### config.mk
export PLATFORM = ihp-sg13g2
export DESIGN_NAME = interrupt_sequencer
export DESIGN_NICKNAME = d
export VERILOG_FILES = /design/src/rtl/interrupt_sequencer.sv
export SDC_FILE = /design/constraint.sdc
export NUM_CORES = 1
export LEC_CHECK = 0
export BUFFER_PORTS_ARGS = -buffer_cell sg13g2_buf_4
export CAP_MARGIN = 20
export CORE_UTILIZATION = 35
export DETAILED_ROUTE_END_ITERATION = 10
export PLACE_DENSITY = 0.65
export RECOVER_POWER = 100
export SETUP_SLACK_MARGIN = 0.05
export SLEW_MARGIN = 40
export SYNTH_ARGS = -nofsm -noshare
export SYNTH_HDL_FRONTEND = slang
export SYNTH_SLANG_ARGS = --single-unit
### constraint.sdc
create_clock -name clk_i -period 5 [get_ports clk_i]
set_input_delay 1.5 -clock clk_i [delete_from_list [all_inputs] [get_ports clk_i]]
set_output_delay 1.5 -clock clk_i [all_outputs]
set_load 0.02 [all_outputs]
### src/rtl/interrupt_sequencer.sv
// Interrupt entry / RETI sequencer: pushes PC+PSW, fetches the vector, updates SR/SP/PC.
// Optional feature macro: SLEEP_WAKE_EN (masked IRQ wakes a sleeping core without entry).
module interrupt_sequencer #(
  parameter int              WORD         = 16,
  parameter int              FLAGS        = 4,
  parameter int              PLVLS        = 8,
  parameter int              VECTORS      = 8,
  parameter logic [WORD-1:0] VECBASE      = 16'hFFC0,
  parameter int              HANDLER_PRIV = 0
) (
  input  logic                     clk_i,
  input  logic                     arst_ni,
  input  logic [VECTORS-1:0]       irq_i,
  input  logic                     instrBoundary_i,
  input  logic                     reti_i,
  input  logic [WORD-1:0]          psw_i,
  input  logic                     ie_i,
  input  logic                     slp_i,
  input  logic [WORD-1:0]          pc_i,
  input  logic [WORD-1:0]          sp_i,
  output logic                     busy_o,
  output logic [VECTORS-1:0]       irqAck_o,
  output logic                     srWrEn_o,
  output logic                     srClrSlp_o,
  output logic                     srSetPriv_o,
  output logic [WORD/8-1:0]        srWrMode_o,
  output logic [WORD-1:0]          srData_o,
  output logic [$clog2(PLVLS)-1:0] srPriv_o,
  output logic                     pcWr_o,
  output logic                     spWr_o,
  output logic [WORD-1:0]          pcData_o,
  output logic [WORD-1:0]          spData_o,
  output logic                     memReq_o,
  output logic                     memWr_o,
  output logic [WORD-1:0]          memAddr_o,
  output logic [WORD-1:0]          memWData_o,
  input  logic                     memAck_i,
  input  logic [WORD-1:0]          memRData_i,
  output logic [3:0]               dbg_state_o
);

  localparam int              PRIVW = $clog2(PLVLS);
  localparam int              IDXW  = (VECTORS > 1) ? $clog2(VECTORS) : 1;
  localparam int              BYTES = WORD / 8;
  localparam logic [WORD-1:0] TWO   = WORD'(2);
  localparam logic [WORD-1:0] FOUR  = WORD'(4);

  typedef enum logic [3:0] {
    IDLE      = 4'd0,
    PUSH_PC   = 4'd1,
    PUSH_PSW  = 4'd2,
    FETCH_VEC = 4'd3,
    SR_CLR    = 4'd4,
    SET_PRIV  = 4'd5,
    POP_PSW   = 4'd6,
    POP_PC    = 4'd7,
    RESTORE   = 4'd8
  } state_t;

  state_t            r_state;
  state_t            w_state_nxt;
  logic [IDXW-1:0]   r_idx;
  logic [WORD-1:0]   r_sp;
  logic [WORD-1:0]   r_pc;
  logic [WORD-1:0]   r_psw;
  logic [WORD-1:0]   r_vec;
  logic [WORD-1:0]   r_pop_psw;
  logic [WORD-1:0]   r_pop_pc;

  logic [IDXW-1:0]   w_idx;
  logic              w_any_irq;
  logic              w_take_irq;
  logic [WORD-1:0]   w_psw_clr;
  logic [WORD-1:0]   w_vec_addr;

  // Lowest set request line wins.
  always_comb begin
    w_idx = '0;
    for (int i = VECTORS - 1; i >= 0; i--) begin
      if (irq_i[i]) w_idx = IDXW'(i);
    end
  end

  assign w_any_irq  = |irq_i;
  assign w_take_irq = instrBoundary_i && ie_i && w_any_irq;
  assign w_vec_addr = VECBASE + {{(WORD-IDXW-1){1'b0}}, r_idx, 1'b0};

  always_comb begin
    w_psw_clr            = r_psw;
    w_psw_clr[FLAGS]     = 1'b0;
    w_psw_clr[FLAGS + 1] = 1'b0;
  end

  always_ff @(posedge clk_i or negedge arst_ni) begin
    if (!arst_ni) r_state <= IDLE;
    else          r_state <= w_state_nxt;
  end

  // RETI wins over a simultaneous interrupt; the level request is taken afterwards.
  always_comb begin
    w_state_nxt = r_state;
    case (r_state)
      IDLE: begin
        if (reti_i)          w_state_nxt = POP_PSW;
        else if (w_take_irq) w_state_nxt = PUSH_PC;
      end
      PUSH_PC:   if (memAck_i) w_state_nxt = PUSH_PSW;
      PUSH_PSW:  if (memAck_i) w_state_nxt = FETCH_VEC;
      FETCH_VEC: if (memAck_i) w_state_nxt = SR_CLR;
      SR_CLR:    w_state_nxt = SET_PRIV;
      SET_PRIV:  w_state_nxt = IDLE;
      POP_PSW:   if (memAck_i) w_state_nxt = POP_PC;
      POP_PC:    if (memAck_i) w_state_nxt = RESTORE;
      RESTORE:   w_state_nxt = IDLE;
      default:   w_state_nxt = IDLE;
    endcase
  end

  always_ff @(posedge clk_i or negedge arst_ni) begin
    if (!arst_ni) begin
      r_idx     <= '0;
      r_sp      <= '0;
      r_pc      <= '0;
      r_psw     <= '0;
      r_vec     <= '0;
      r_pop_psw <= '0;
      r_pop_pc  <= '0;
    end else begin
      case (r_state)
        IDLE: begin
          if (reti_i) begin
            r_sp <= sp_i;
          end else if (w_take_irq) begin
            r_idx <= w_idx;
            r_sp  <= sp_i;
            r_pc  <= pc_i;
            r_psw <= psw_i;
          end
        end
        FETCH_VEC: if (memAck_i) r_vec     <= memRData_i;
        POP_PSW:   if (memAck_i) r_pop_psw <= memRData_i;
        POP_PC:    if (memAck_i) r_pop_pc  <= memRData_i;
        default: ;
      endcase
    end
  end

  // Memory handshake: memReq_o, memWr_o, memAddr_o and memWData_o are decoded from
  // state and latched values only, so they hold steady until the edge with memAck_i=1,
  // which completes the transfer; memRData_i is captured on that same edge.
  always_comb begin
    busy_o      = (r_state != IDLE);
    irqAck_o    = '0;
    srWrEn_o    = 1'b0;
    srSetPriv_o = 1'b0;
    srWrMode_o  = '0;
    srData_o    = '0;
    srPriv_o    = '0;
    pcWr_o      = 1'b0;
    spWr_o      = 1'b0;
    pcData_o    = '0;
    spData_o    = '0;
    memReq_o    = 1'b0;
    memWr_o     = 1'b0;
    memAddr_o   = '0;
    memWData_o  = '0;
    case (r_state)
      PUSH_PC: begin
        memReq_o   = 1'b1;
        memWr_o    = 1'b1;
        memAddr_o  = r_sp - TWO;
        memWData_o = r_pc;
      end
      PUSH_PSW: begin
        memReq_o   = 1'b1;
        memWr_o    = 1'b1;
        memAddr_o  = r_sp - FOUR;
        memWData_o = r_psw;
      end
      FETCH_VEC: begin
        memReq_o  = 1'b1;
        memAddr_o = w_vec_addr;
      end
      SR_CLR: begin
        srWrEn_o   = 1'b1;
        srWrMode_o = BYTES'(1);
        srData_o   = w_psw_clr;
        spWr_o     = 1'b1;
        spData_o   = r_sp - FOUR;
      end
      SET_PRIV: begin
        srSetPriv_o     = 1'b1;
        srPriv_o        = PRIVW'(HANDLER_PRIV);
        pcWr_o          = 1'b1;
        pcData_o        = r_vec;
        irqAck_o[r_idx] = 1'b1;
      end
      POP_PSW: begin
        memReq_o  = 1'b1;
        memAddr_o = r_sp;
      end
      POP_PC: begin
        memReq_o  = 1'b1;
        memAddr_o = r_sp + TWO;
      end
      RESTORE: begin
        srWrEn_o   = 1'b1;
        srWrMode_o = '1;
        srData_o   = r_pop_psw;
        pcWr_o     = 1'b1;
        pcData_o   = r_pop_pc;
        spWr_o     = 1'b1;
        spData_o   = r_sp + FOUR;
      end
      default: ;
    endcase
  end

  assign dbg_state_o = r_state;

`ifdef SLEEP_WAKE_EN
  logic r_clr_slp;

  // SLP is still visible the cycle after the pulse, so the pulse blocks its own repeat.
  always_ff @(posedge clk_i or negedge arst_ni) begin
    if (!arst_ni) begin
      r_clr_slp <= 1'b0;
    end else begin
      r_clr_slp <= (r_state == IDLE) && !reti_i && slp_i && !ie_i && w_any_irq && !r_clr_slp;
    end
  end

  assign srClrSlp_o = r_clr_slp;
`else
  logic w_unused_slp;

  assign w_unused_slp = slp_i;
  assign srClrSlp_o   = 1'b0;
`endif

endmodule

# --- After elaboration in Yosys (flattened, before gate mapping) ---
# Cells that the tools add are included.
totals:
  word_cells: 79
  ff_bits: 103
  out_inout_bits: 105
  latch_bits: 0
  memories: 0
  ram_bits: 0
  romBits: 0
  in_bits: 79
op_classes:
  n_div: 0
  mul: 0
  shift: 0
  eq_ne: 14
  magnitude_cmp: 2
  mux: 32
  addsub: 5
  reduce_logical: 17
  bitwise: 1
op_table:
  columns: ["op", "n"]
  rows:
  - ["16-bit case mux with 2 select lines", 4]
  - ["16-bit case mux with 5 select lines", 1]
  - ["16-bit 2-to-1 mux", 2]
  - ["4-bit 2-to-1 mux", 7]
  - ["4-bit case mux with 7 select lines", 1]
  - ["3-bit 2-to-1 mux", 8]
  - ["16-bit by 2-bit adder with 16-bit output (second input constant)", 1]
  - ["16-bit by 3-bit adder with 16-bit output (second input constant)", 1]
  - ["4-bit by 3-bit == test with 1-bit output (second input constant)", 4]
  - ["16-bit by 2-bit subtractor with 16-bit output (second input constant)", 1]
  - ["16-bit by 3-bit subtractor with 16-bit output (second input constant)", 1]
  - ["2-bit != test (second input constant)", 5]
  - ["7-bit by 5-bit adder with 8-bit output (first input constant)", 1]
  - ["4-bit by 2-bit == test with 1-bit output (second input constant)", 2]
  - ["8-bit 2-to-1 mux", 1]
  - ["2-bit AND reduction", 4]
  - ["8-bit OR reduction", 1]
  - ["1-bit 2-to-1 mux", 6]
  - ["6-bit AND reduction", 1]
  - ["2-bit OR reduction", 3]
  - ["5-bit OR reduction", 1]
  - ["4-bit by 1-bit == test with 1-bit output (second input constant)", 1]
  - ["4-bit == test (second input constant)", 1]
  - ["4-bit zero test", 1]
  - ["10 further kinds", 12]

# --- Longest topological paths before layout ---
# Gate-level depths: netlist of the first run.
logic_depth:
  depth_word: 8
  mapped_depth: 10

# --- Least setup slack after synthesis of the first run ---
# Ideal clock, no wire load.
synth_path:
  path_type: "register -> output"
  start: "register r_state[2] (netlist: dbg_state_o[2])"
  end: "output memAddr_o[9]"
  stages_incl_launch_ff: 9
  path_slack_ns: 2.106
  arrival_time_ns: 1.394
  n_path_buf: 3
  cell_sequence: "dfrbpq_1 > buf_4 > nor2b_1 > buf_2 > nand2_1 > a221oi_1 > buf_2 > mux2_1 > a221oi_1"
synth_between:
  elab_chain_cells: 2
synth_rtl:
  columns: ["element", "line_no", "rtl"]
  rows:
  - ["from (decl)", "60", "state_t r_state;"]
  - ["from (signal assigned)", "96", "else r_state <= w_state_nxt;"]
  - ["4-bit by 3-bit == test with 1-bit output, or another cell as far along", "167", "case (r_state)"]
  - ["16-bit case mux with 5 select lines *", "167", null]
  - ["to (decl)", "35", "output logic [WORD-1:0] memAddr_o,"]
# Every way passes the cells marked *; elsewhere a longest branch is shown, timed or not.

# --- Final worst setup path of the first run ---
layout_path:
  start: "register r_sp[4]"
  end: "output memAddr_o[14]"
layout_between:
  elab_chain_cells: 2
layout_rtl:
  columns: ["element", "line_no", "rtl"]
  rows:
  - ["from (decl)", "63", "logic [WORD-1:0] r_sp;"]
  - ["from (signal assigned)", "132", "r_sp <= sp_i;"]
  - ["from (signal assigned)", "135", "r_sp <= sp_i;"]
  - ["16-bit by 2-bit adder with 16-bit output, or another cell as far along", "204", "memAddr_o = r_sp + TWO;"]
  - ["16-bit case mux with 5 select lines *", "167", null]
# Marks and branches as above.

==> results.cfg, run 1 <==
[outcome]
status = finished, violations left
violations = max-fanout violations

[clocking]
cts_buffers = 17
path_clk_slew_ns = 0.03
cts_hold_buf = 0
cts.sinks = 103
cts_root_buf = buf_8
htree_levels = 4
clk_path_buf_depth = 2
cts_tree = done
clock_latency_ns = 0.30
cts_setup_buffers = 0
cts_resized = 0

[critical_path]
critPathMaxStageDelay_ns = 0.47
cp.required_ns = 3.50
cpLargestDelayFamily = simple AND/OR/NAND/NOR gates
critPathLaunchType = register
critical_path.cell_chain = nor4_1 -> buf_1 -> nand3_1 -> nor4_1 -> nand2_1 -> nand3_1 -> nand4_1 -> buf_1
cp.buffers_inverters = 2
worstPathMaxFanout = 8
worstSetupPathType = reg -> out
crit_arrival_ns = 2.39
slowest_stage = nor4_1
worst_setup_path_end_kind = primary output

[final_layout]
area_delta_synth_final_pct = 21.34
drive_gt1_frac = 0.09917
fin_cells = 968
final_core_util = 0.4338
final_area_sq_um = 14550
num_antenna_cells = 0
nNetsFinal = 1040

[sta]
setup-violations-final = 0
setup-tns-final_ns = 0
max_freq_mhz = 256.8
finalHoldViolations = 0
slew_headroom = 0.8132
fanout_violations = 1
fin_crit_sh = 0.7789
rsz0062_at_grt = false
clock-skew-final_ns = 0.009459
period_needed_ns = 3.895
worst_pin_slew_ns = 0.4683
drv_slew = 0
holdWs_ns = 0.3161

[routing]
wl_per_cell_microns = 31.41
drtIter0Drc = 325
remaining_drc_errors = 0
ant_nets = 0
vias = 6105
finalWirelength_microns = 30400
viasPerCell = 6.307
firstDrtPassIters = 4

[synthesis]
synthTopCellsByArea = dfrbpq_1 42%, mux2_1 16%, a22oi_1 5.8%
yosysWarningCount = 1
yosysSeqAreaShare = 0.4210
yosysTopAreaCellShare = 0.4210
synth_common_cells = 106 x mux2_1, 103 x dfrbpq_1, 68 x inv_1
yosysTopAreaCell = dfrbpq_1
syn_area_sq_um = 11990
syn_inst = 757
yosysMostFrequentCell = mux2_1
synth_seq_cells = 103
synth_cell_types = 33
synthFlopType = dfrbpq_1
synth_area_per_cell_sq_um = 15.84

[grt]
grt_pass1_wl_microns = 45850
grt_antenna_before_repair = 0
grt_max_degree = 17
grt_use_total = 0.08310
overflow = 0
grt_pass1_vias = 6279

[floorplanning]
core_area_sq_um = 33530
n_tap_cell = 0
dieWidth_microns = 220.1
die_h_microns = 220.1
io_pins = 184
num_rows = 48
die-area_sq_um = 48430
start_util = 0.3575

[run]
cap_viol_max_count = 0

[pwr]
ir_drop_mv = 3.535
power.leakage_nw = 1268
power.density_nw_per_um2 = 294.5

[placed_design]
io_buffers = 178
postPlaceCellArea_sq_um = 14510
gp_congestion = 0.5792
dp_hpwl_microns = 24090
dp.cells = 942

[hold_path]
hold_class = reg -> reg
## layout make-up
type                       instances  area (sq um)
clock buffer                      17         749.3
clock inverter                     9         48.99
fill                            2074         18980
inverter                          68         370.1
multi-input combinational        499          5792
sequential                       103          5046
tie                                4         29.03
timing repair buffer             268          2511
## placed cells by master (no fill, tap or decap)
cell             n
buf_1          190
and3_1           4
or2_1            7
or4_1            3
a221oi_1         7
a21o_1          10
buf_16          16
inv_1           77
nor4_1           8
a21oi_1         35
xnor2_1          8
nand2_1         51
xor2_1           1
nor3_1          27
buf_8            1
o21ai_1         53
and4_1           2
nor2_1          42
dfrbpq_1       103
nand2b_1        13
mux2_1         106
nor3_2           1
a22oi_1         64
nand4_1         10
buf_4           77
and2_1           8
mux4_1           4
tielo            4
nor2b_1          6
dlygate4sd2_1    1
nor4_2           1
or3_1            3
nand3b_1         3
nand3_1         22
## stage by stage
step | total power, W | setup WS (ns)
finish | 0.004284 | 1.105
global route | 0.004533 | 0.9259
CTS | 0.004513 | 1.314
detailed placement | 0.003751 | 1.664
global placement | 0.003732 | 1.686
floorplan | 0.003043 | 2.106
## worst reg2reg max path, delay by kind of cell, from the launching register on
family	cells	stage delay [ns]
flops	1	0.23
mux	1	0.21
buf+inv	3	0.69
simple gates	3	0.90
## power by group
part	total, W	switching [W]	internal, W
clock network	0.000749	0.000264	0.000485
registers	0.00186	0.000199	0.00166
logic	0.00168	0.000970	0.000706
total	0.00428	0.00143	0.00285
## sequential cells by signal, summed over array words and instances (netlist names)
| name | flops |
|---|---|
| r_psw | 16 |
| r_pop_pc | 16 |
| r_pop_psw | 16 |
| r_pc | 16 |
| dbg_state_o | 4 |
| r_vec | 16 |
| r_sp | 16 |
| r_idx | 3 |
## final timing paths
kind	slack, ns	endpoint	start	depth (start not counted)
max in group asynchronous	2.44	r_sp[0]	arst_ni	5
min in group asynchronous	1.54	r_pc[4]	arst_ni	1
worst min-delay path	0.32	r_pop_pc[8]	r_pop_pc[8]	1
worst max register to register	2.85	r_pop_psw[7]	dbg_state_o[1]	7
worst max-delay path	1.11	memAddr_o[14]	r_sp[4]	8
worst min register to register	0.32	r_pop_pc[8]	r_pop_pc[8]	1
## cell families (layout without fill, tap and decap cells)
kind of cell / Yosys count / count (layout) / share of synthesized area
compound gates: 169 / 169 / 0.1436
xor+xnor: 9 / 9 / 0.01090
buf+inv: 154 / 362 / 0.09234
flops: 103 / 103 / 0.4210
mux: 110 / 110 / 0.1732
other cells: 1 / 4 / 0.0006055
simple gates: 211 / 211 / 0.1583
## per-layer routing
layer	wire length [microns]	track usage
Metal2	14860	0.1947
Metal5	0	0
Metal4	942	0.001178
Metal3	14610	0.1415
No activity file was read; power rests on OpenSTA's default activity.
==> run 2: changes to the inputs <==
Settings changed: PLACE_DENSITY 0.65 to 0.67.
Clock period 5 ns to 3.56 ns, I/O delays scaled along.
==> run 2 against run 1 <==
Net effect: final area is 0.50% higher; the flow still finishes with violations (max-fanout violations); worst hold slack worse by 0.0027 ns; largest cell class unchanged; sequential power is 41% higher.
==> results.cfg, run 2 (synthesized netlist as in run 1, its figures left out) <==
[outcome]
status = finished, violations left
violations = max-fanout violations

[sta]
slew_headroom = 0.7445
period_needed_ns = 3.171
max_freq_mhz = 315.3
drv_slew = 0
worst_pin_slew_ns = 0.6405
timing.final.ws_setup_ns = 0.3889
holdWs_ns = 0.3134
finalHoldViolations = 0
rsz0062_at_grt = false
setup-tns-final_ns = 0
fanout_violations = 1
setup-violations-final = 0
fin_crit_sh = 0.8908
clock-skew-final_ns = 0.008549

[clocking]
clk_path_buf_depth = 2
cts.sinks = 103
cts_root_buf = buf_8
htree_levels = 4
cts_resized = 0
cts_hold_buf = 0
cts_buffers = 17
cts_setup_buffers = 0
path_clk_slew_ns = 0.03
cts_tree = done
clock_latency_ns = 0.30

[grt]
overflow = 0
grt_pass1_wl_microns = 44880
grt_pass1_vias = 6275
grt_use_total = 0.08124
grt_max_degree = 17
grt_antenna_before_repair = 0

[final_layout]
drive_gt1_frac = 0.1016
num_antenna_cells = 0
multi_input_area_sq_um = 5813
final_core_util = 0.4360
layout_common_cells = 195 x buf_1, 106 x mux2_1, 103 x dfrbpq_1
ff_latch_area_sq_um = 5046
nNetsFinal = 1046
fill_cells = 2079
fin_cells = 974
area_delta_synth_final_pct = 21.95
layout_commonest_cell = buf_1

[placed_design]
dp_hpwl_microns = 24200
io_buffers = 178
gp_congestion = 0.5877
dp_slack_ns = 0.7764
dp.cells = 948

[pwr]
ir_drop_mv = 7.839
power_switching_w = 0.002003
power.density_nw_per_um2 = 411.1
pwr-share-seq = 0.435
clkPwrFrac = 0.173
sw_frac_of_total = 0.3334
internal-power_w = 0.004005
pwr-share-comb = 0.392
power.leakage_nw = 1264

[routing]
wl_per_cell_microns = 30.82
finalWirelength_microns = 30010
drtIter0Drc = 307
firstDrtPassIters = 5
wl_metal4_microns = 865
wl_metal2_microns = 14780
vias = 6057
wl_metal3_microns = 14370
ant_nets = 0
viasPerCell = 6.219
remaining_drc_errors = 0

[critical_path]
crit_arrival_ns = 2.10
path_depth = 8
cp.buffers_inverters = 5
critical_path.cell_chain = buf_1 -> nand2b_1 -> nor3_1 -> buf_1 -> buf_1 -> a22oi_1 -> inv_1 -> buf_1
worstPathMaxFanout = 8
critPathLaunchType = register
cpLargestDelayFamily = buffers and inverters
worstSetupPathType = reg -> out
critPathMaxStageDelay_ns = 0.44
ff2ff_path_depth = 6
cp.required_ns = 2.49
r2r_setup_slack_ns = 1.64
cp_common_cell = buf_1
worst_setup_path_end_kind = primary output
slowest_stage = nor3_1

[floorplanning]
io_pins = 184
n_tap_cell = 0
num_rows = 48
die-area_sq_um = 48430
start_util = 0.3575
core_area_sq_um = 33530
die_h_microns = 220.1
dieWidth_microns = 220.1

[hold_path]
hold_class = reg -> reg
holdPathStages = 1

[run]
cap_viol_max_count = 0
## run 2: worst register-to-register path, stage delays in order (launching register included)
cell	delay (ns)
dfrbpq_1	0.24
buf_1	0.17
nand2b_1	0.25
nor2_1	0.39
and3_1	0.27
buf_1	0.24
mux2_1	0.22
## run 2: area by class of cell
type	count	area share
Inverter	68	0.02532
Timing Repair Buffer	274	0.1753
Clock buffer	17	0.05126
Tie cell	4	0.001986
Clock inverter	9	0.003351
Sequential cell	103	0.3452
Multi-Input combinational cell	499	0.3977
## run 2: routing by layer
| metal | vias to the layer above | global-route usage | share of wire |
|---|---|---|---|
| Metal1 | 3141 | - | - |
| Metal5 | - | 0 | 0.00010 |
| Metal2 | 2759 | 0.1923 | 0.49 |
| Metal4 | 2 | 0.0005439 | 0.029 |
| Metal3 | 155 | 0.1373 | 0.48 |
## run 2: path summary, 6_finish.rpt
path,from,to
min in group asynchronous,arst_ni,r_pc[6]
min reg2reg,r_sp[12],r_sp[12]
max,dbg_state_o[1],memWData_o[7]
max in group asynchronous,arst_ni,r_vec[1]
min,r_sp[12],r_sp[12]
max reg2reg,dbg_state_o[1],r_pop_psw[0]
## run 2: stage by stage
| stage | cell area, sq um | power (W) |
|---|---|---|
| 6_report | 14620 | 0.006009 |
| 5_1_grt | 14620 | 0.006357 |
| 4_1_cts | 15360 | 0.006333 |
| 3_5_place_dp | 14560 | 0.005274 |
| 3_3_place_gp | 14560 | 0.005239 |
| 2_1_floorplan | 12010 | 0.004274 |
## run 2: power by group through the flow
stage	clock network [W]	registers [W]	logic, W
5_1_grt	0.00110	0.00267	0.00258
3_3_place_gp	0	0.00263	0.00261
6_report	0.00104	0.00262	0.00235
2_1_floorplan	0	0.00248	0.00180
3_5_place_dp	0	0.00263	0.00264
4_1_cts	0.00106	0.00262	0.00265
==> run 3: changes to the inputs <==
Settings changed: CORE_MARGIN set to 20.
==> run 3 against run 2 <==
Net effect: the flow still finishes with violations (max-fanout violations); total power rose by 0.30%; routed wire length increased by 1.1%; register-to-register slack lost 0.25 ns; cell count is 0.31% higher; worst hold slack improved by 0.0028 ns; sequential share of layout area about the same; clock skew down 0.0029 ns; first-iteration DRC count is 28% higher; worst setup slack improved by 0.0044 ns; sequential power barely moved; core utilization is essentially flat; die area rose by 4.6%; largest cell class unchanged.
==> results.cfg, run 3 (synthesized netlist as in run 1, its figures left out) <==
[clocking]
htree_levels = 4
cts_setup_buffers = 0
cts_tree = done
clock_latency_ns = 0.30
cts_root_buf = buf_8
cts_resized = 0
path_clk_slew_ns = 0.03
cts_hold_buf = 0
cts_buffers = 17
clk_path_buf_depth = 2
cts.sinks = 103

[grt]
grt_pass1_wl_microns = 45710
grt_max_degree = 17
grt_use_total = 0.07885
grt_antenna_before_repair = 0
overflow = 0
grt_pass1_vias = 6329

[hold_path]
holdPathStages = 1
hp-start = r_pop_psw[4]
hold_class = reg -> reg
min_delay_worst_endpoint = r_pop_psw[4]

[sta]
timing.final.ws_setup_ns = 0.3933
rsz0062_at_grt = false
setup-violations-final = 0
fin_crit_sh = 0.8895
setup-tns-final_ns = 0
finalHoldViolations = 0
slew_headroom = 0.8151
clock-skew-final_ns = 0.005636
fanout_violations = 1
holdWs_ns = 0.3162
worst_pin_slew_ns = 0.4637
drv_slew = 0
max_freq_mhz = 315.8
period_needed_ns = 3.167

[final_layout]
drive_gt1_frac = 0.09928
num_antenna_cells = 0
layout_commonest_cell = buf_1
layout_common_cells = 201 x buf_1, 106 x mux2_1, 103 x dfrbpq_1
area_delta_synth_final_pct = 22.07
fin_cells = 977
ff_latch_area_sq_um = 5046
nNetsFinal = 1049
fill_cells = 2079
multi_input_area_sq_um = 5828

[critical_path]
worstPathMaxFanout = 8
crit_arrival_ns = 2.10
ff2ff_path_depth = 7
r2r_start = dbg_state_o[1]
r2r_setup_slack_ns = 1.39
worstSetupPathType = reg -> out
critPathLaunchType = register
worst_setup_path_end_kind = primary output
cp.required_ns = 2.49
rr_endpoint = r_pop_psw[14]

[pwr]
internal-power_w = 0.004015
clkPwrFrac = 0.172
power_w = 0.006027
power.leakage_nw = 1261
power.density_nw_per_um2 = 411.9
power_switching_w = 0.002011
pwr-share-seq = 0.433
pwr-share-comb = 0.395
sw_frac_of_total = 0.3337
ir_drop_mv = 4.698

[placed_design]
dp.cells = 951
gp_congestion = 0.5761
io_buffers = 178
dp_hpwl_microns = 24440
dp_slack_ns = 0.7372

[floorplanning]
die-area_sq_um = 50660
start_util = 0.3575
dieWidth_microns = 225.1
die_h_microns = 225.1
core_area_sq_um = 33530
io_pins = 184
n_tap_cell = 0
num_rows = 48

[routing]
wl_metal2_microns = 14720
ant_nets = 0
wl_metal4_microns = 1052
finalWirelength_microns = 30330
vias = 6130
firstDrtPassIters = 4
viasPerCell = 6.274
wl_per_cell_microns = 31.05
remaining_drc_errors = 0
drtIter0Drc = 394
wl_metal3_microns = 14560

[run]
cap_viol_max_count = 0

[outcome]
status = finished, violations left
violations = max-fanout violations
run 3: cell types whose count changed in the layout (fill, tap and decap cells not counted):
cell,change
nor3_1,-2
buf_1,+6
buf_4,-4
dlygate4sd2_1,+1
nor3_2,+2
run 3: worst max path at each step:
stage / startpoint / to / slack (ns) / cells past startpoint
after floorplan: dbg_state_o[2] / memAddr_o[9] / 1.10 / 8
after global routing: dbg_state_o[1] / pcData_o[6] / 0.15 / 10
after global placement: r_sp[5] / memAddr_o[9] / 0.77 / 8
after CTS: dbg_state_o[1] / pcData_o[6] / 0.38 / 10
final: dbg_state_o[1] / pcData_o[6] / 0.39 / 10
after detailed placement: dbg_state_o[1] / pcData_o[6] / 0.74 / 10
run 3: routing by layer:
layer / global-route usage / part of all wire / vias to the layer above
Metal5: 0 / 0 / -
Metal4: 0.001639 / 0.035 / 0
Metal3: 0.1327 / 0.48 / 130
Metal2: 0.1869 / 0.49 / 2848
Metal1: - / - / 3152
run 3: stage by stage:
stage	cell area, sq um	utilization
after floorplan	12010	-
after global placement	14580	0.4348
after detailed placement	14580	0.4348
after CTS	15380	0.4587
after global routing	14630	0.4364
final	14630	0.4364
run 3: layout make-up:
class / count / share of cell area
multi-input combinational: 499 / 0.3983
sequential: 103 / 0.3448
timing repair buffer: 277 / 0.1751
clock buffer: 17 / 0.05121
inverter: 68 / 0.02529
clock inverter: 9 / 0.003348
tie: 4 / 0.001984
run 3: power groups by stage:
stage	combinational, W	sequential [W]	clock [W]
floorplan	0.00180	0.00248	0
global placement	0.00264	0.00262	0
detailed placement	0.00267	0.00262	0
CTS	0.00268	0.00261	0.00106
global route	0.00262	0.00266	0.00110
finish	0.00238	0.00261	0.00104
run 3: worst max-delay path: stages, from the launching register on:
cell      delay, ns
dfrbpq_1       0.20
buf_1          0.15
nor2_1         0.12
nand3_1        0.21
inv_1          0.20
buf_1          0.18
buf_1          0.20
buf_1          0.24
a22oi_1        0.13
inv_1          0.05
buf_1          0.12
